`src/rtl/btn_encoder4.sv`:
```
// btn_encoder4 -- player-input front end for the 4-colour game.
//
// Four raw, bouncy push-button lines are synchronised, debounced and encoded
// into a 2-bit colour code. Each accepted press produces exactly one strobe:
// VALID for a single button, ERR for a stable multi-button press. No further
// events are produced until every button has been released (also debounced).
//
// Parameters:
//   DEB_CYCLES  consecutive stable cycles needed to accept a press/release (>= 2)
//   CNT_W       debounce counter width, 2**CNT_W > DEB_CYCLES
//
// Ports:
//   clk     in   system clock, rising edge
//   rst_n   in   asynchronous active-low reset
//   enable  in   game FSM allows capture of a new press (sampled in IDLE only)
//   btn     in   [3:0] raw buttons, active-high, asynchronous; bit i = colour i
//   cod     out  [1:0] binary index of the last accepted single-button press
//   valid   out  one-cycle strobe, cod updated with a new press
//   err     out  one-cycle strobe, stable multi-button press detected
//   busy    out  high whenever the FSM is not in IDLE
//   led     out  [3:0] echo of the accepted button while it is held
//
// Optional feature: define BTN_LED_ECHO_EN to enable the LED echo. Without it
// led is tied to zero and no echo logic exists.

module btn_encoder4 #(
  parameter int DEB_CYCLES = 16,
  parameter int CNT_W      = 5
) (
  input  logic       clk,
  input  logic       rst_n,
  input  logic       enable,
  input  logic [3:0] btn,
  output logic [1:0] cod,
  output logic       valid,
  output logic       err,
  output logic       busy,
  output logic [3:0] led
);

  typedef enum logic [1:0] {
    IDLE      = 2'd0,
    DEB_PRESS = 2'd1,
    HELD      = 2'd2,
    DEB_REL   = 2'd3
  } state_t;

  localparam logic [CNT_W-1:0] CNT_LAST = CNT_W'(DEB_CYCLES - 1);

  state_t           state_reg, state_next;
  logic [3:0]       sync1_reg, raw_reg;
  logic [CNT_W-1:0] cnt_reg, cnt_next;
  logic [3:0]       cand_reg, cand_next;
  logic [1:0]       cod_reg, cod_next;
  logic             valid_reg, valid_next;
  logic             err_reg, err_next;
  logic             busy_reg;
  logic             cand_one_hot;
  logic [1:0]       cand_idx;
`ifdef BTN_LED_ECHO_EN
  logic [3:0]       led_reg, led_next;
`endif

  // Two-flop synchroniser; everything downstream looks only at raw_reg.
  always_ff @(posedge clk or negedge rst_n) begin
    if (!rst_n) begin
      sync1_reg <= 4'b0000;
      raw_reg   <= 4'b0000;
    end else begin
      sync1_reg <= btn;
      raw_reg   <= sync1_reg;
    end
  end

  // cand is never zero while it matters (captured only when raw != 0).
  assign cand_one_hot = (cand_reg != 4'b0000) &&
                        ((cand_reg & (cand_reg - 4'd1)) == 4'b0000);

  // Binary index of the candidate; only meaningful when it is one-hot.
  always_comb begin
    cand_idx = 2'd0;
    for (int i = 0; i < 4; i++) begin
      if (cand_reg[i]) cand_idx = 2'(i);
    end
  end

  // Next-state and next-output logic. The counter is cleared on every state
  // change, so it can only ever reach CNT_LAST and never wraps.
  always_comb begin
    state_next = state_reg;
    cnt_next   = cnt_reg;
    cand_next  = cand_reg;
    cod_next   = cod_reg;
    valid_next = 1'b0;
    err_next   = 1'b0;
`ifdef BTN_LED_ECHO_EN
    led_next   = led_reg;
`endif
    case (state_reg)
      IDLE: begin
        if (enable && (raw_reg != 4'b0000)) begin
          cand_next  = raw_reg;
          cnt_next   = '0;
          state_next = DEB_PRESS;
        end
      end
      DEB_PRESS: begin
        if (raw_reg != cand_reg) begin
          cnt_next   = '0;
          state_next = IDLE;
        end else if (cnt_reg == CNT_LAST) begin
          cnt_next   = '0;
          state_next = HELD;
          if (cand_one_hot) begin
            cod_next   = cand_idx;
            valid_next = 1'b1;
`ifdef BTN_LED_ECHO_EN
            led_next   = cand_reg;
`endif
          end else begin
            err_next = 1'b1;
          end
        end else begin
          cnt_next = cnt_reg + CNT_W'(1);
        end
      end
      HELD: begin
        // Anything other than a full release is ignored here.
        if (raw_reg == 4'b0000) begin
          cnt_next   = '0;
          state_next = DEB_REL;
        end
      end
      DEB_REL: begin
        if (raw_reg != 4'b0000) begin
          cnt_next   = '0;
          state_next = HELD;
        end else if (cnt_reg == CNT_LAST) begin
          cnt_next   = '0;
          state_next = IDLE;
        end else begin
          cnt_next = cnt_reg + CNT_W'(1);
        end
      end
      default: begin
        cnt_next   = '0;
        state_next = IDLE;
      end
    endcase
`ifdef BTN_LED_ECHO_EN
    if (state_next == IDLE) led_next = 4'b0000;
`endif
  end

  // State register and registered outputs. busy is loaded from the next
  // state so that it always equals (state != IDLE) for the current state.
  always_ff @(posedge clk or negedge rst_n) begin
    if (!rst_n) begin
      state_reg <= IDLE;
      cnt_reg   <= '0;
      cand_reg  <= 4'b0000;
      cod_reg   <= 2'b00;
      valid_reg <= 1'b0;
      err_reg   <= 1'b0;
      busy_reg  <= 1'b0;
    end else begin
      state_reg <= state_next;
      cnt_reg   <= cnt_next;
      cand_reg  <= cand_next;
      cod_reg   <= cod_next;
      valid_reg <= valid_next;
      err_reg   <= err_next;
      busy_reg  <= (state_next != IDLE);
    end
  end

`ifdef BTN_LED_ECHO_EN
  always_ff @(posedge clk or negedge rst_n) begin
    if (!rst_n) led_reg <= 4'b0000;
    else        led_reg <= led_next;
  end
  assign led = led_reg;
`else
  assign led = 4'b0000;
`endif

  assign cod   = cod_reg;
  assign valid = valid_reg;
  assign err   = err_reg;
  assign busy  = busy_reg;

endmodule

```
`config.mk`:
```
export PLATFORM = asap7
export DESIGN_NAME = btn_encoder4
export DESIGN_NICKNAME = d
export VERILOG_FILES = /design/src/rtl/btn_encoder4.sv
export SDC_FILE = /design/constraint.sdc
export NUM_CORES = 1
export LEC_CHECK = 0
export BUFFER_PORTS_ARGS = -buffer_cell BUFx4_ASAP7_75t_R
export CAP_MARGIN = 15
export CORE_MARGIN = 2
export CORE_UTILIZATION = 57
export CORNER = WC
export DETAILED_ROUTE_END_ITERATION = 12
export GPL_ROUTABILITY_DRIVEN = 0
export PLACE_DENSITY = 0.8
export SYNTH_ARGS = -nofsm -noshare
export SYNTH_HDL_FRONTEND = slang
export SYNTH_SLANG_ARGS = --single-unit
```
`constraint.sdc`:
```
# times in ps, capacitances in fF
create_clock -name clk -period 475 [get_ports clk]
set_clock_uncertainty 20 [all_clocks]
set_input_delay 0 -clock clk [delete_from_list [all_inputs] [get_ports clk]]
set_output_delay 0 -clock clk [all_outputs]
set_load 5 [all_outputs]
```
* Word level (Yosys, flattened, before mapping)
Cells that the tools add are included.
Operators by class: add/subtract/negate cells 2, equality and inequality tests 7, multiplexer cells 24, bitwise logic cells 2, reduce and logical (&&, ||, !) cells 11
Operator list (number):
- 5-bit 2-to-1 mux | 5
- 5-bit case mux with 4 select lines | 1
- 2-bit 2-to-1 mux | 8
- 1-bit 2-to-1 mux | 9
- 4-bit zero test | 2
- 2-bit case mux with 4 select lines | 1
- 4-bit nonzero test | 2
- 5-bit by 1-bit adder with 5-bit output (second input constant) | 1
- 5-bit by 4-bit == test with 1-bit output (second input constant) | 1
- 4-bit AND | 1
- 2-bit == test (second input constant) | 2
- 2-bit != test (second input constant) | 2
- 4-bit != test | 1
- 2-bit AND reduction | 2
- 4-bit AND reduction | 1
- 4-bit by 1-bit subtractor with 4-bit output (second input constant) | 1
- 2-bit by 1-bit == test with 1-bit output (second input constant) | 1
- 1-bit logical AND | 2
- 2-bit zero test | 1
- 2-bit nonzero test | 1
- 1-bit NOT | 1
Storage, ports and cells: bits in registers 24, input bits 7, output and inout port bits 9, word-level logic and storage cells 55

* Logic depth before layout (Yosys ltp)
Gate-level depths: netlist (run 1).
depth in word-level cells 8, depth in mapped cells 7, gate-level depth less buffers 5

* Worst setup path after synthesis (run 1)
Ideal clock, no wire load.
path type register to register, from reg cand_reg[1], to reg cnt_reg[2], setup time 33.0 ps, arrival time 363.4 ps, required time 422.0 ps, path slack 58.6 ps, stages on the path, launching flop included 7, path buffers 1, period minus slack after synthesis 416.4 ps, path through DFFASRHQNx1 -> XNOR2x2 -> AND5x2 -> AND3x2 -> AO21x1 -> AO32x1 -> BUFx3
On the way: word-level cells in the longest chain between the ends 3
RTL lines:
- start, declared | RTL line 53 | logic [3:0] cand_reg, cand_next;
- start signal, assigned | RTL line 169 | cand_reg <= cand_next;
- 4-bit != test | RTL line 108 | if (raw_reg != cand_reg) begin
- 5-bit 2-to-1 mux | RTL line 108
- 5-bit case mux with 4 select lines | RTL line 99 | case (state_reg)
- end signal, assigned | RTL line 168 | cnt_reg <= cnt_next;
- end, declared | RTL line 52 | logic [CNT_W-1:0] cnt_reg, cnt_next;
Every way passes these cells. A chain may end at the register's enable or synchronous reset.

* Worst setup path in the final report (run 1)
from reg cand_reg[3], to reg cnt_reg[2]
The elaborated chain is that of the path after synthesis.

==> flow_metrics.tcl, run 1 <==
set metrics [dict create \
    largest_net_degree_at_the_start_of_global_routing 25 \
    cts_repair_resized_insts 0 \
    fin_crit_share 0.894 \
    grt_setup_unrepaired "no" \
    synth_top_area_share 0.516 \
    timing_hold_violations_final 0 \
    timing_max_transition_violations_final 0 \
    critical_path_required_ps 500 \
    setup_total_negative_slack_ps 0 \
    synthesis.instances 117 \
    timing_worst_slew_pin_value_ps 152 \
    postCtsHoldBufs 22 \
    max_clock_freq_mhz 2350 \
    drive_above_1_share 0.316 \
    num_io_pins 16 \
    top_family_by_delay_on_critical_path "flip-flops" \
    cts_post_setup_buffers_inserted 0 \
    critPathKind "register to register" \
    timing.final.ws_setup_ps 50.2 \
    vdd_drop_max_v 0.00321 \
    synth.avg_cell_area_um2 0.151 \
    drt_wl_total_um 280 \
    chipHeight_um 9.56 \
    critPathMaxFanout 7 \
    multi_input_gate_area_um2 6.81 \
    largest_register_ffs 5 \
    syn-cell-area_um2 17.6 \
    htree_num_levels 1 \
    insertion_delay_ps 72 \
    detailroute.via_count 1151 \
    number_of_vias_per_cell 5.38 \
    diodes_inserted 0 \
    max_stage_delay_ps 138 \
    rr_worst_depth 5 \
    drt-pass1-iter-count 3 \
    hold_path_class "input port to register" \
    postSynthRegisterBits 24 \
    cell_with_the_largest_stage_delay_on_the_worst_path "DFFASRHQNx1_ASAP7_75t_R" \
    regArea_um2 9.10 \
    ys.flop_type "DFFASRHQNx1_ASAP7_75t_R" \
    final_antenna_net_count 0 \
    ranking_of_synthesized_cells_by_instance_count "DFFASRHQNx1_ASAP7_75t_R, INVx1_ASAP7_75t_R, AND3x1_ASAP7_75t_R, AOI21x1_ASAP7_75t_R, AO21x1_ASAP7_75t_R" \
    filler_cell_count 140 \
    post_synth_num_cell_types 28 \
    area_growth_from_synthesis_to_layout_pct 27.6 \
    sink_count_of_the_clock_tree 24 \
    first_global_vias 1109 \
    synthArstFlopShare 1.00 \
    initial_core_util 0.593 \
    synth-warning-count 1 \
    worst_hold_path.num_cells 5 \
    status "finished clean" \
    worst-endpoint-arrival_ps 450 \
    first_pass_grt_wire_length_um 457 \
    setup-violations-final 0 \
    clk_path_buf_depth 2 \
    max_slew_margin 0.524 \
    grt_total_usage 0.0388 \
    area_leader_netlist "DFFASRHQNx1_ASAP7_75t_R" \
    dr.first_iter.drc_count 37 \
    net_count_reported_at_finish 182 \
    synth_sequential_area_ratio 0.516 \
    numPortBuffers 11 \
    period_needed_ps 425 \
    start_kind "register" \
    cts_inserted_buffers 3 \
    endpoint_kind "register" \
    placement_rows 20 \
    synth_most_common_cell "DFFASRHQNx1_ASAP7_75t_R" \
    path_cells "XNOR2x1, AND5x2, AND3x2, AO21x1, AO32x1" \
    pre_cts_ws_ps 62.3 \
    chip_width_um 9.56 \
    tritoncts_clock_tree "built" \
    p_per_area_nw_per_um2 5620 \
    clock-root-buffer "BUFx2_ASAP7_75t_R" \
    floorplan.core_area_um2 29.7 \
    dpl.hpwl_um 214 \
    worst_setup_hold_path_clk_slew_ps 61 \
    grt_remaining_overflow 0 \
    worst-path-stages 5 \
    critical_path_buf_inv_count 0 \
    drt-wirelength-per-cell_um 1.31 \
    route.detailed.drc 0 \
    number_of_violations_of_the_max_capacitance_limit 0 \
    largest_cells_by_area_after_synthesis "DFFASRHQNx1_ASAP7_75t_R, AOI21x1_ASAP7_75t_R, INVx1_ASAP7_75t_R" \
    total_leakage_power_nw 218 \
    die_area_um2 91.5 \
]
==> cells in the final DEF (no fill, tap or decap), drive strengths merged <==
cell / instances
INV: 21
OR3: 6
OA211: 1
AO32: 2
AO21: 8
AOI211: 1
NOR2: 3
BUF: 39
TIELO: 4
XOR2: 1
AO221: 1
AND5: 2
NAND2: 5
OAI21: 1
DFFASRHQN: 24
AND3: 10
AOI21: 9
XNOR2: 5
OA21: 3
AND4: 4
TIEHI: 24
==> metal layers <==
| layer | GRT usage | up-vias | wire, µm |
|---|---|---|---|
| M6 | 0 | 0 | 0 |
| M5 | 0.0152 | 0 | 10 |
| M4 | 0.0150 | 11 | 27 |
| M2 | 0.0709 | 605 | 96 |
| M7 | 0 | - | 0 |
| M3 | 0.0862 | 67 | 146 |
| M1 | - | 468 | - |
==> cells by family (layout without fill, tap and decap cells) <==
family | count (synthesis) | after routing | synth area share
DFF | 24 | 24 | 0.516
AOI/OAI and AO/OA | 26 | 26 | 0.162
buffers and inverters | 29 | 60 | 0.0934
and+or+nand+nor | 30 | 30 | 0.169
other | 2 | 28 | 0.00496
xor gates and xnor gates | 6 | 6 | 0.0554
==> metrics by stage <==
step	cell area (µm²)	hold WS, ps	utilization	std cells	power [mW]
floorplan	18.8	-48.2	-	143	0.0947
global placement	20.5	-1.41	0.690	188	0.100
detailed placement	20.5	-1.32	0.690	188	0.102
CTS	22.5	11.9	0.757	214	0.127
global route	22.5	8.49	0.757	214	0.132
finish	22.5	13.2	0.757	214	0.127
==> power breakdown <==
group	total [mW]	internal (mW)	switching (mW)
Clock	0.0240	0.0106	0.0133
Sequential	0.0538	0.0449	0.00889
Combinational	0.0489	0.0235	0.0252
Total	0.127	0.0790	0.0474
==> final cells by class <==
type	count	share of cell area
Tap cell	40	0.0518
Sequential cell	24	0.404
Inverter	21	0.0421
Multi-Input combinational cell	62	0.302
Tie cell	28	0.0544
Clock buffer	4	0.0175
Timing Repair Buffer	35	0.128
==> final timing paths <==
| check | start | to | slack, ps |
|---|---|---|---|
| hold / removal | btn[3] | sync1_reg[3] | 13 |
| hold reg to reg | sync1_reg[3] | raw_reg[3] | 46 |
| setup / recovery | cand_reg[3] | cnt_reg[2] | 50 |
| min in group asynchronous | rst_n | cand_reg[3] | 19 |
| setup reg to reg | cand_reg[3] | cnt_reg[2] | 50 |
| max in group asynchronous | rst_n | cnt_reg[2] | 370 |
==> worst min-delay path: stages <==
cell and delay, ps:
BUFx2_ASAP7_75t_R 23, BUFx2_ASAP7_75t_R 26, BUFx2_ASAP7_75t_R 26, BUFx4_ASAP7_75t_R 37, BUFx2_ASAP7_75t_R 28
Power figures use the tool's default switching activity.
==> run 2, diff against run 1 <==
--- a/config.mk
+++ b/config.mk
@@ -5,11 +5,13 @@
 export SDC_FILE = /design/constraint.sdc
 export NUM_CORES = 1
 export LEC_CHECK = 0
+export ABC_AREA = 1
 export BUFFER_PORTS_ARGS = -buffer_cell BUFx4_ASAP7_75t_R
 export CAP_MARGIN = 15
 export CORE_MARGIN = 2
-export CORE_UTILIZATION = 57
+export CORE_UTILIZATION = 58
 export CORNER = WC
+export CTS_BUF_LIST = BUFx16f_ASAP7_75t_R
 export DETAILED_ROUTE_END_ITERATION = 12
 export GPL_ROUTABILITY_DRIVEN = 0
 export PLACE_DENSITY = 0.8
==> flow_metrics.tcl, run 2 <==
set metrics [dict create \
    die_area_um2 97.0 \
    drt-wirelength-per-cell_um 1.24 \
    number_of_vias_per_cell 5.17 \
    instances_no_fill 230 \
    period_needed_ps 398 \
    total_leakage_power_nw 239 \
    post_synth_num_cell_types 25 \
    status "finished clean" \
    p_sw_uw 38.1 \
    synth_sequential_area_ratio 0.458 \
    critical_path_required_ps 474 \
    drt_wl_total_um 285 \
    cts_post_setup_buffers_inserted 0 \
    ranking_of_synthesized_cells_by_instance_count "INVx1_ASAP7_75t_R, DFFASRHQNx1_ASAP7_75t_R, OAI21x1_ASAP7_75t_R" \
    ys.flop_type "DFFASRHQNx1_ASAP7_75t_R" \
    synthesis.instances 139 \
    power.share.sequential 0.332 \
    drt-pass1-iter-count 2 \
    synth_most_common_cell "INVx1_ASAP7_75t_R" \
    placed_cell_area_um2 22.9 \
    critPathMaxFanout 5 \
    clock-root-buffer "BUFx16f_ASAP7_75t_R" \
    cts_repair_resized_insts 0 \
    max_slew_margin 0.518 \
    critPathKind "register to register" \
    start_kind "register" \
    timing_hold_violations_final 0 \
    grt_remaining_overflow 0 \
    dr.first_iter.drc_count 4 \
    area_leader_netlist "DFFASRHQNx1_ASAP7_75t_R" \
    number_of_violations_of_the_max_capacitance_limit 0 \
    first_global_vias 1203 \
    place.detailed.instances 212 \
    finished_cell_area_um2 25.0 \
    largest_register_ffs 5 \
    p_per_area_nw_per_um2 4930 \
    final_antenna_net_count 0 \
    share_comb_of_total_power 0.246 \
    worst-endpoint-arrival_ps 397 \
    num_io_pins 16 \
    placement_rows 21 \
    timing_max_transition_violations_final 0 \
    vdd_drop_max_v 0.00504 \
    postSynthRegisterBits 24 \
    insertion_delay_ps 51 \
    chipHeight_um 9.85 \
    diodes_inserted 0 \
    filler_cell_count 162 \
    chip_width_um 9.85 \
    area_growth_from_synthesis_to_layout_pct 25.7 \
    detailroute.via_count 1189 \
    finish.utilization 0.762 \
    grt_total_usage 0.0401 \
    clk_path_buf_depth 2 \
    syn-cell-area_um2 19.9 \
    floorplan.core_area_um2 32.8 \
    endpoint_kind "register" \
    numPortBuffers 11 \
    route.detailed.drc 0 \
    first_pass_grt_wire_length_um 519 \
    timing_worst_slew_pin_value_ps 154 \
    leading_cell_types_in_the_layout_fill_and_taps_excluded "INVx1_ASAP7_75t_R, DFFASRHQNx1_ASAP7_75t_R, TIEHIx1_ASAP7_75t_R" \
    netSwitchingFraction 0.310 \
    synth-warning-count 1 \
    fin_crit_share 0.837 \
    hold_path_class "input port to register" \
    grt_setup_unrepaired "no" \
    power_report.internal_total_uw 84.6 \
    largest_net_degree_at_the_start_of_global_routing 25 \
    max_clock_freq_mhz 2520 \
    final_common_cell "INVx1_ASAP7_75t_R" \
    tritoncts_clock_tree "built" \
    postCtsHoldBufs 14 \
    setup-violations-final 0 \
    synth.avg_cell_area_um2 0.143 \
    worst_setup_hold_path_clk_slew_ps 16 \
    htree_num_levels 1 \
    setup_total_negative_slack_ps 0 \
    drive_above_1_share 0.271 \
    net_count_reported_at_finish 196 \
    cts_inserted_buffers 3 \
    sink_count_of_the_clock_tree 24 \
    power_frac_clock 0.421 \
    largest_cells_by_area_after_synthesis "DFFASRHQNx1_ASAP7_75t_R, OAI21x1_ASAP7_75t_R, NOR2x1_ASAP7_75t_R" \
    synth_top_area_share 0.458 \
    initial_core_util 0.606 \
    synthArstFlopShare 1.00 \
    dpl.hpwl_um 223 \
]
-- run 2: cell types whose count changed after synthesis, moves of 4 or more --
| cell | delta |
|---|---|
| OAI21x1_ASAP7_75t_R | +16 |
| NAND2x1_ASAP7_75t_R | +5 |
| INVx1_ASAP7_75t_R | +5 |
| AND2x2_ASAP7_75t_R | +4 |
| NOR2x1_ASAP7_75t_R | +12 |
| AND3x1_ASAP7_75t_R | -7 |
| AOI21x1_ASAP7_75t_R | -7 |
-- run 2: cell families (layout without fill, tap and decap cells) --
logic type      after synthesis  after routing  synth area share
other cells                   2             28           0.00441
xor+xnor                      7              7            0.0565
simple gates                 46             46             0.249
buf+inv                      35             58            0.0910
flops                        24             24             0.458
compound gates               25             25             0.141
-- run 2: power by group through the flow --
stage | Clock [mW] | Combinational (mW) | Sequential (mW)
2_1_floorplan | 0 | 0.0256 | 0.0409
3_3_place_gp | 0 | 0.0284 | 0.0413
3_5_place_dp | 0 | 0.0287 | 0.0415
4_1_cts | 0.0524 | 0.0304 | 0.0409
5_1_grt | 0.0544 | 0.0319 | 0.0412
6_report | 0.0518 | 0.0303 | 0.0409
-- run 2: routing by layer --
layer / global-route usage / vias up / wire length (µm)
M4: 0.0202 / 9 / 26
M3: 0.0827 / 47 / 146
M6: 0 / 0 / 0
M7: 0 / - / 0
M1: - / 485 / -
M2: 0.0792 / 648 / 105
M5: 0.0130 / 0 / 6
-- run 2: stage by stage --
stage,setup slack (ps),power (mW),hold WS (ps)
after detailed placement,79.0,0.0702,-1.34
after global routing,63.2,0.127,7.67
final,77.5,0.123,5.31
after global placement,84.5,0.0697,-1.36
after floorplan,99.7,0.0665,-48.2
after CTS,78.1,0.124,4.80
-- run 2: path summary, 6_finish.rpt --
kind	startpoint	endpoint	slack [ps]	cells past startpoint
worst min-delay path	enable	busy	5	5
worst min register to register	sync1_reg[2]	raw_reg[2]	49	1
worst max register to register	raw_reg[2]	cnt_reg[2]	77	6
worst max-delay path	raw_reg[2]	cnt_reg[2]	77	6
max in group asynchronous	rst_n	cand_reg[3]	391	3
min in group asynchronous	rst_n	cnt_reg[4]	9	3
-- run 2: layout make-up --
class                   count  area (µm²)  share of cell area
clock buffers               3       0.962              0.0386
clock inverters             1      0.0729             0.00292
inverters                  29        1.37              0.0549
multi-input cells          78        8.86               0.355
flip-flops and latches     24        9.10               0.364
well taps                  42        1.22              0.0491
tie cells                  28        1.22              0.0491
repair buffers             25        2.14              0.0859
-- run 2: critical path, stage by stage (launching register included) --
cell                     delay, ps
DFFASRHQNx1_ASAP7_75t_R        117
NAND2x1_ASAP7_75t_R             48
NOR2x1_ASAP7_75t_R              31
INVx1_ASAP7_75t_R               26
AND3x1_ASAP7_75t_R              77
OAI21x1_ASAP7_75t_R             29
OAI21x1_ASAP7_75t_R             17
==> run 3, diff against run 2 <==
--- a/config.mk
+++ b/config.mk
@@ -5,11 +5,11 @@
 export SDC_FILE = /design/constraint.sdc
 export NUM_CORES = 1
 export LEC_CHECK = 0
-export ABC_AREA = 1
+export ABC_AREA = 0
 export BUFFER_PORTS_ARGS = -buffer_cell BUFx4_ASAP7_75t_R
 export CAP_MARGIN = 15
 export CORE_MARGIN = 2
-export CORE_UTILIZATION = 58
+export CORE_UTILIZATION = 57
 export CORNER = WC
 export CTS_BUF_LIST = BUFx16f_ASAP7_75t_R
 export DETAILED_ROUTE_END_ITERATION = 12
==> constraint.sdc (replaced) <==
# times in ps, capacitances in fF
create_clock -name clk -period 381 [get_ports clk]
set_clock_uncertainty 20 [all_clocks]
set_input_delay 0 -clock clk [delete_from_list [all_inputs] [get_ports clk]]
set_output_delay 0 -clock clk [all_outputs]
set_load 5 [all_outputs]
==> flow_metrics.tcl, run 3 (synthesis gave the netlist of run 1 again) <==
set metrics [dict create \
    first_pass_grt_wire_length_um 593 \
    timing_max_transition_violations_final 0 \
    drt-wirelength-per-cell_um 1.64 \
    chip_width_um 9.56 \
    route.detailed.drc 0 \
    placement_rows 20 \
    vdd_drop_max_v 0.00621 \
    rr_worst_depth 5 \
    instances_no_fill 227 \
    max_stage_delay_ps 105 \
    timing_worst_slew_pin_value_ps 154 \
    largest_register_ffs 5 \
    dpl.hpwl_um 245 \
    grt_setup_unrepaired "yes" \
    worst_setup_hold_path_clk_slew_ps 16 \
    cts_inserted_buffers 3 \
    detailroute.via_count 1328 \
    tritoncts_clock_tree "built" \
    net_count_reported_at_finish 195 \
    critPathMaxFanout 3 \
    hold_path.startpoint "enable" \
    diodes_inserted 0 \
    insertion_delay_ps 51 \
    floorplan.core_area_um2 29.7 \
    initial_core_util 0.593 \
    filler_cell_count 129 \
    number_of_violations_of_the_max_capacitance_limit 0 \
    drt-pass1-iter-count 2 \
    ff2ff_setup_slack_ps -9 \
    timing.final.ws_setup_ps -9.29 \
    grt_remaining_overflow 0 \
    critical_path_required_ps 379 \
    dr.first_iter.drc_count 26 \
    htree_num_levels 1 \
    pre_cts_ws_ps -7.60 \
    largest_net_degree_at_the_start_of_global_routing 25 \
    regToRegEndpoint "cnt_reg[3]" \
    start_kind "register" \
    drt_wl_total_um 373 \
    chipHeight_um 9.56 \
    cell_with_the_largest_stage_delay_on_the_worst_path "DFFASRHQNx1_ASAP7_75t_R" \
    status "finished with violations" \
    drive_above_1_share 0.374 \
    num_io_pins 16 \
    area_growth_from_synthesis_to_layout_pct 37.7 \
    critical_path_buf_inv_count 0 \
    critPathKind "register to register" \
    number_of_vias_per_cell 5.85 \
    top_family_by_delay_on_critical_path "simple AND/OR/NAND/NOR gates" \
    final_common_cell "BUFx2_ASAP7_75t_R" \
    first_global_vias 1257 \
    clock-root-buffer "BUFx16f_ASAP7_75t_R" \
    hold_path_class "input port to register" \
    total_leakage_power_nw 263 \
    hold-path-endpoint "busy" \
    setup-violations-final 3 \
    endpoint_kind "register" \
    worst-endpoint-arrival_ps 389 \
    final_antenna_net_count 0 \
    max_clock_freq_mhz 2560 \
    timing_hold_violations_final 0 \
    sink_count_of_the_clock_tree 24 \
    leading_cell_types_in_the_layout_fill_and_taps_excluded "BUFx2_ASAP7_75t_R, DFFASRHQNx1_ASAP7_75t_R, TIEHIx1_ASAP7_75t_R" \
    worst_hold_path.num_cells 4 \
    grt_total_usage 0.0517 \
    path_cells "XNOR2x2, AND5x2, AND3x4, AO21x1, AO32x1" \
    numPortBuffers 11 \
    max_slew_margin 0.518 \
    die_area_um2 91.5 \
    place.detailed.instances 204 \
    period_needed_ps 390 \
    clk_path_buf_depth 2 \
    p_per_area_nw_per_um2 8490 \
    worst_r2r_startpoint "raw_reg[1]" \
    violations "negative setup slack" \
    fin_crit_share 1.02 \
]
run 3: changes by cell type in the layout (fill, tap and decap cells not counted), moves of 5 or more:
cell / delta
AND3x1_ASAP7_75t_R: +6
INVx1_ASAP7_75t_R: -5
NAND2x1_ASAP7_75t_R: -5
BUFx2_ASAP7_75t_R: +22
OAI21x1_ASAP7_75t_R: -16
AOI21x1_ASAP7_75t_R: +7
NOR2x1_ASAP7_75t_R: -12
run 3: metal layers:
layer	vias to the layer above	wire length, µm	GRT usage
M7	-	0	0
M6	0	0	0
M1	495	-	-
M2	712	107	0.101
M5	2	9	0.0129
M3	105	203	0.114
M4	14	51	0.0208
run 3: worst register-to-register path, delay by kind of cell (launching register included):
family / cells / stage delay (ps)
flops: 1 / 105
simple gates: 2 / 112
compound gates: 2 / 67
xor+xnor: 1 / 53
run 3: per-stage QoR:
stage	power (mW)	util	TNS, ps	hold slack, ps	cell area, µm²
3_5_place_dp	0.134	0.732	-14.1	-1.38	21.8
3_3_place_gp	0.133	0.732	-0.142	-1.43	21.8
2_1_floorplan	0.118	-	-78.5	-48.2	18.8
4_1_cts	0.202	0.805	-15.4	1.15	24.0
5_1_grt	0.212	0.817	-35.7	5.89	24.3
6_report	0.206	0.817	-20.6	1.69	24.3
run 3: area by class of cell:
class | instances | area [µm²] | area share
sequential | 24 | 9.10 | 0.375
multi-input combinational | 62 | 6.94 | 0.286
timing repair buffer | 48 | 3.89 | 0.160
tie | 28 | 1.22 | 0.0504
tap | 40 | 1.17 | 0.0480
clock buffer | 3 | 0.962 | 0.0396
inverter | 21 | 0.948 | 0.0390
clock inverter | 1 | 0.0583 | 0.00240
run 3: how the worst max path moves through the flow:
stage,slack (ps),cells after the start,start,endpoint
2_1_floorplan,-34,6,cand_reg[2],cnt_reg[2]
3_3_place_gp,-0.1,5,cand_reg[3],cnt_reg[3]
3_5_place_dp,-8,5,cand_reg[3],cnt_reg[3]
4_1_cts,-7,5,raw_reg[2],cnt_reg[2]
5_1_grt,-9,5,raw_reg[1],cnt_reg[3]
6_report,-9,5,raw_reg[1],cnt_reg[3]
run 3: report_power, final:
part | leakage (nW) | switching, mW | internal, mW | total (mW)
registers | 53.2 | 0.00849 | 0.0566 | 0.0652
clock network | 21.9 | 0.0210 | 0.0432 | 0.0642
logic | 188 | 0.0391 | 0.0376 | 0.0769
run 3: what timing repair did:
action	4_1_cts	5_1_grt
hold endpoints to repair	28	0
setup buffers	2	3
hold buffers	14	0
endpoints found under the setup margin	3	5
pin swaps	1	5
resized for setup	0	2
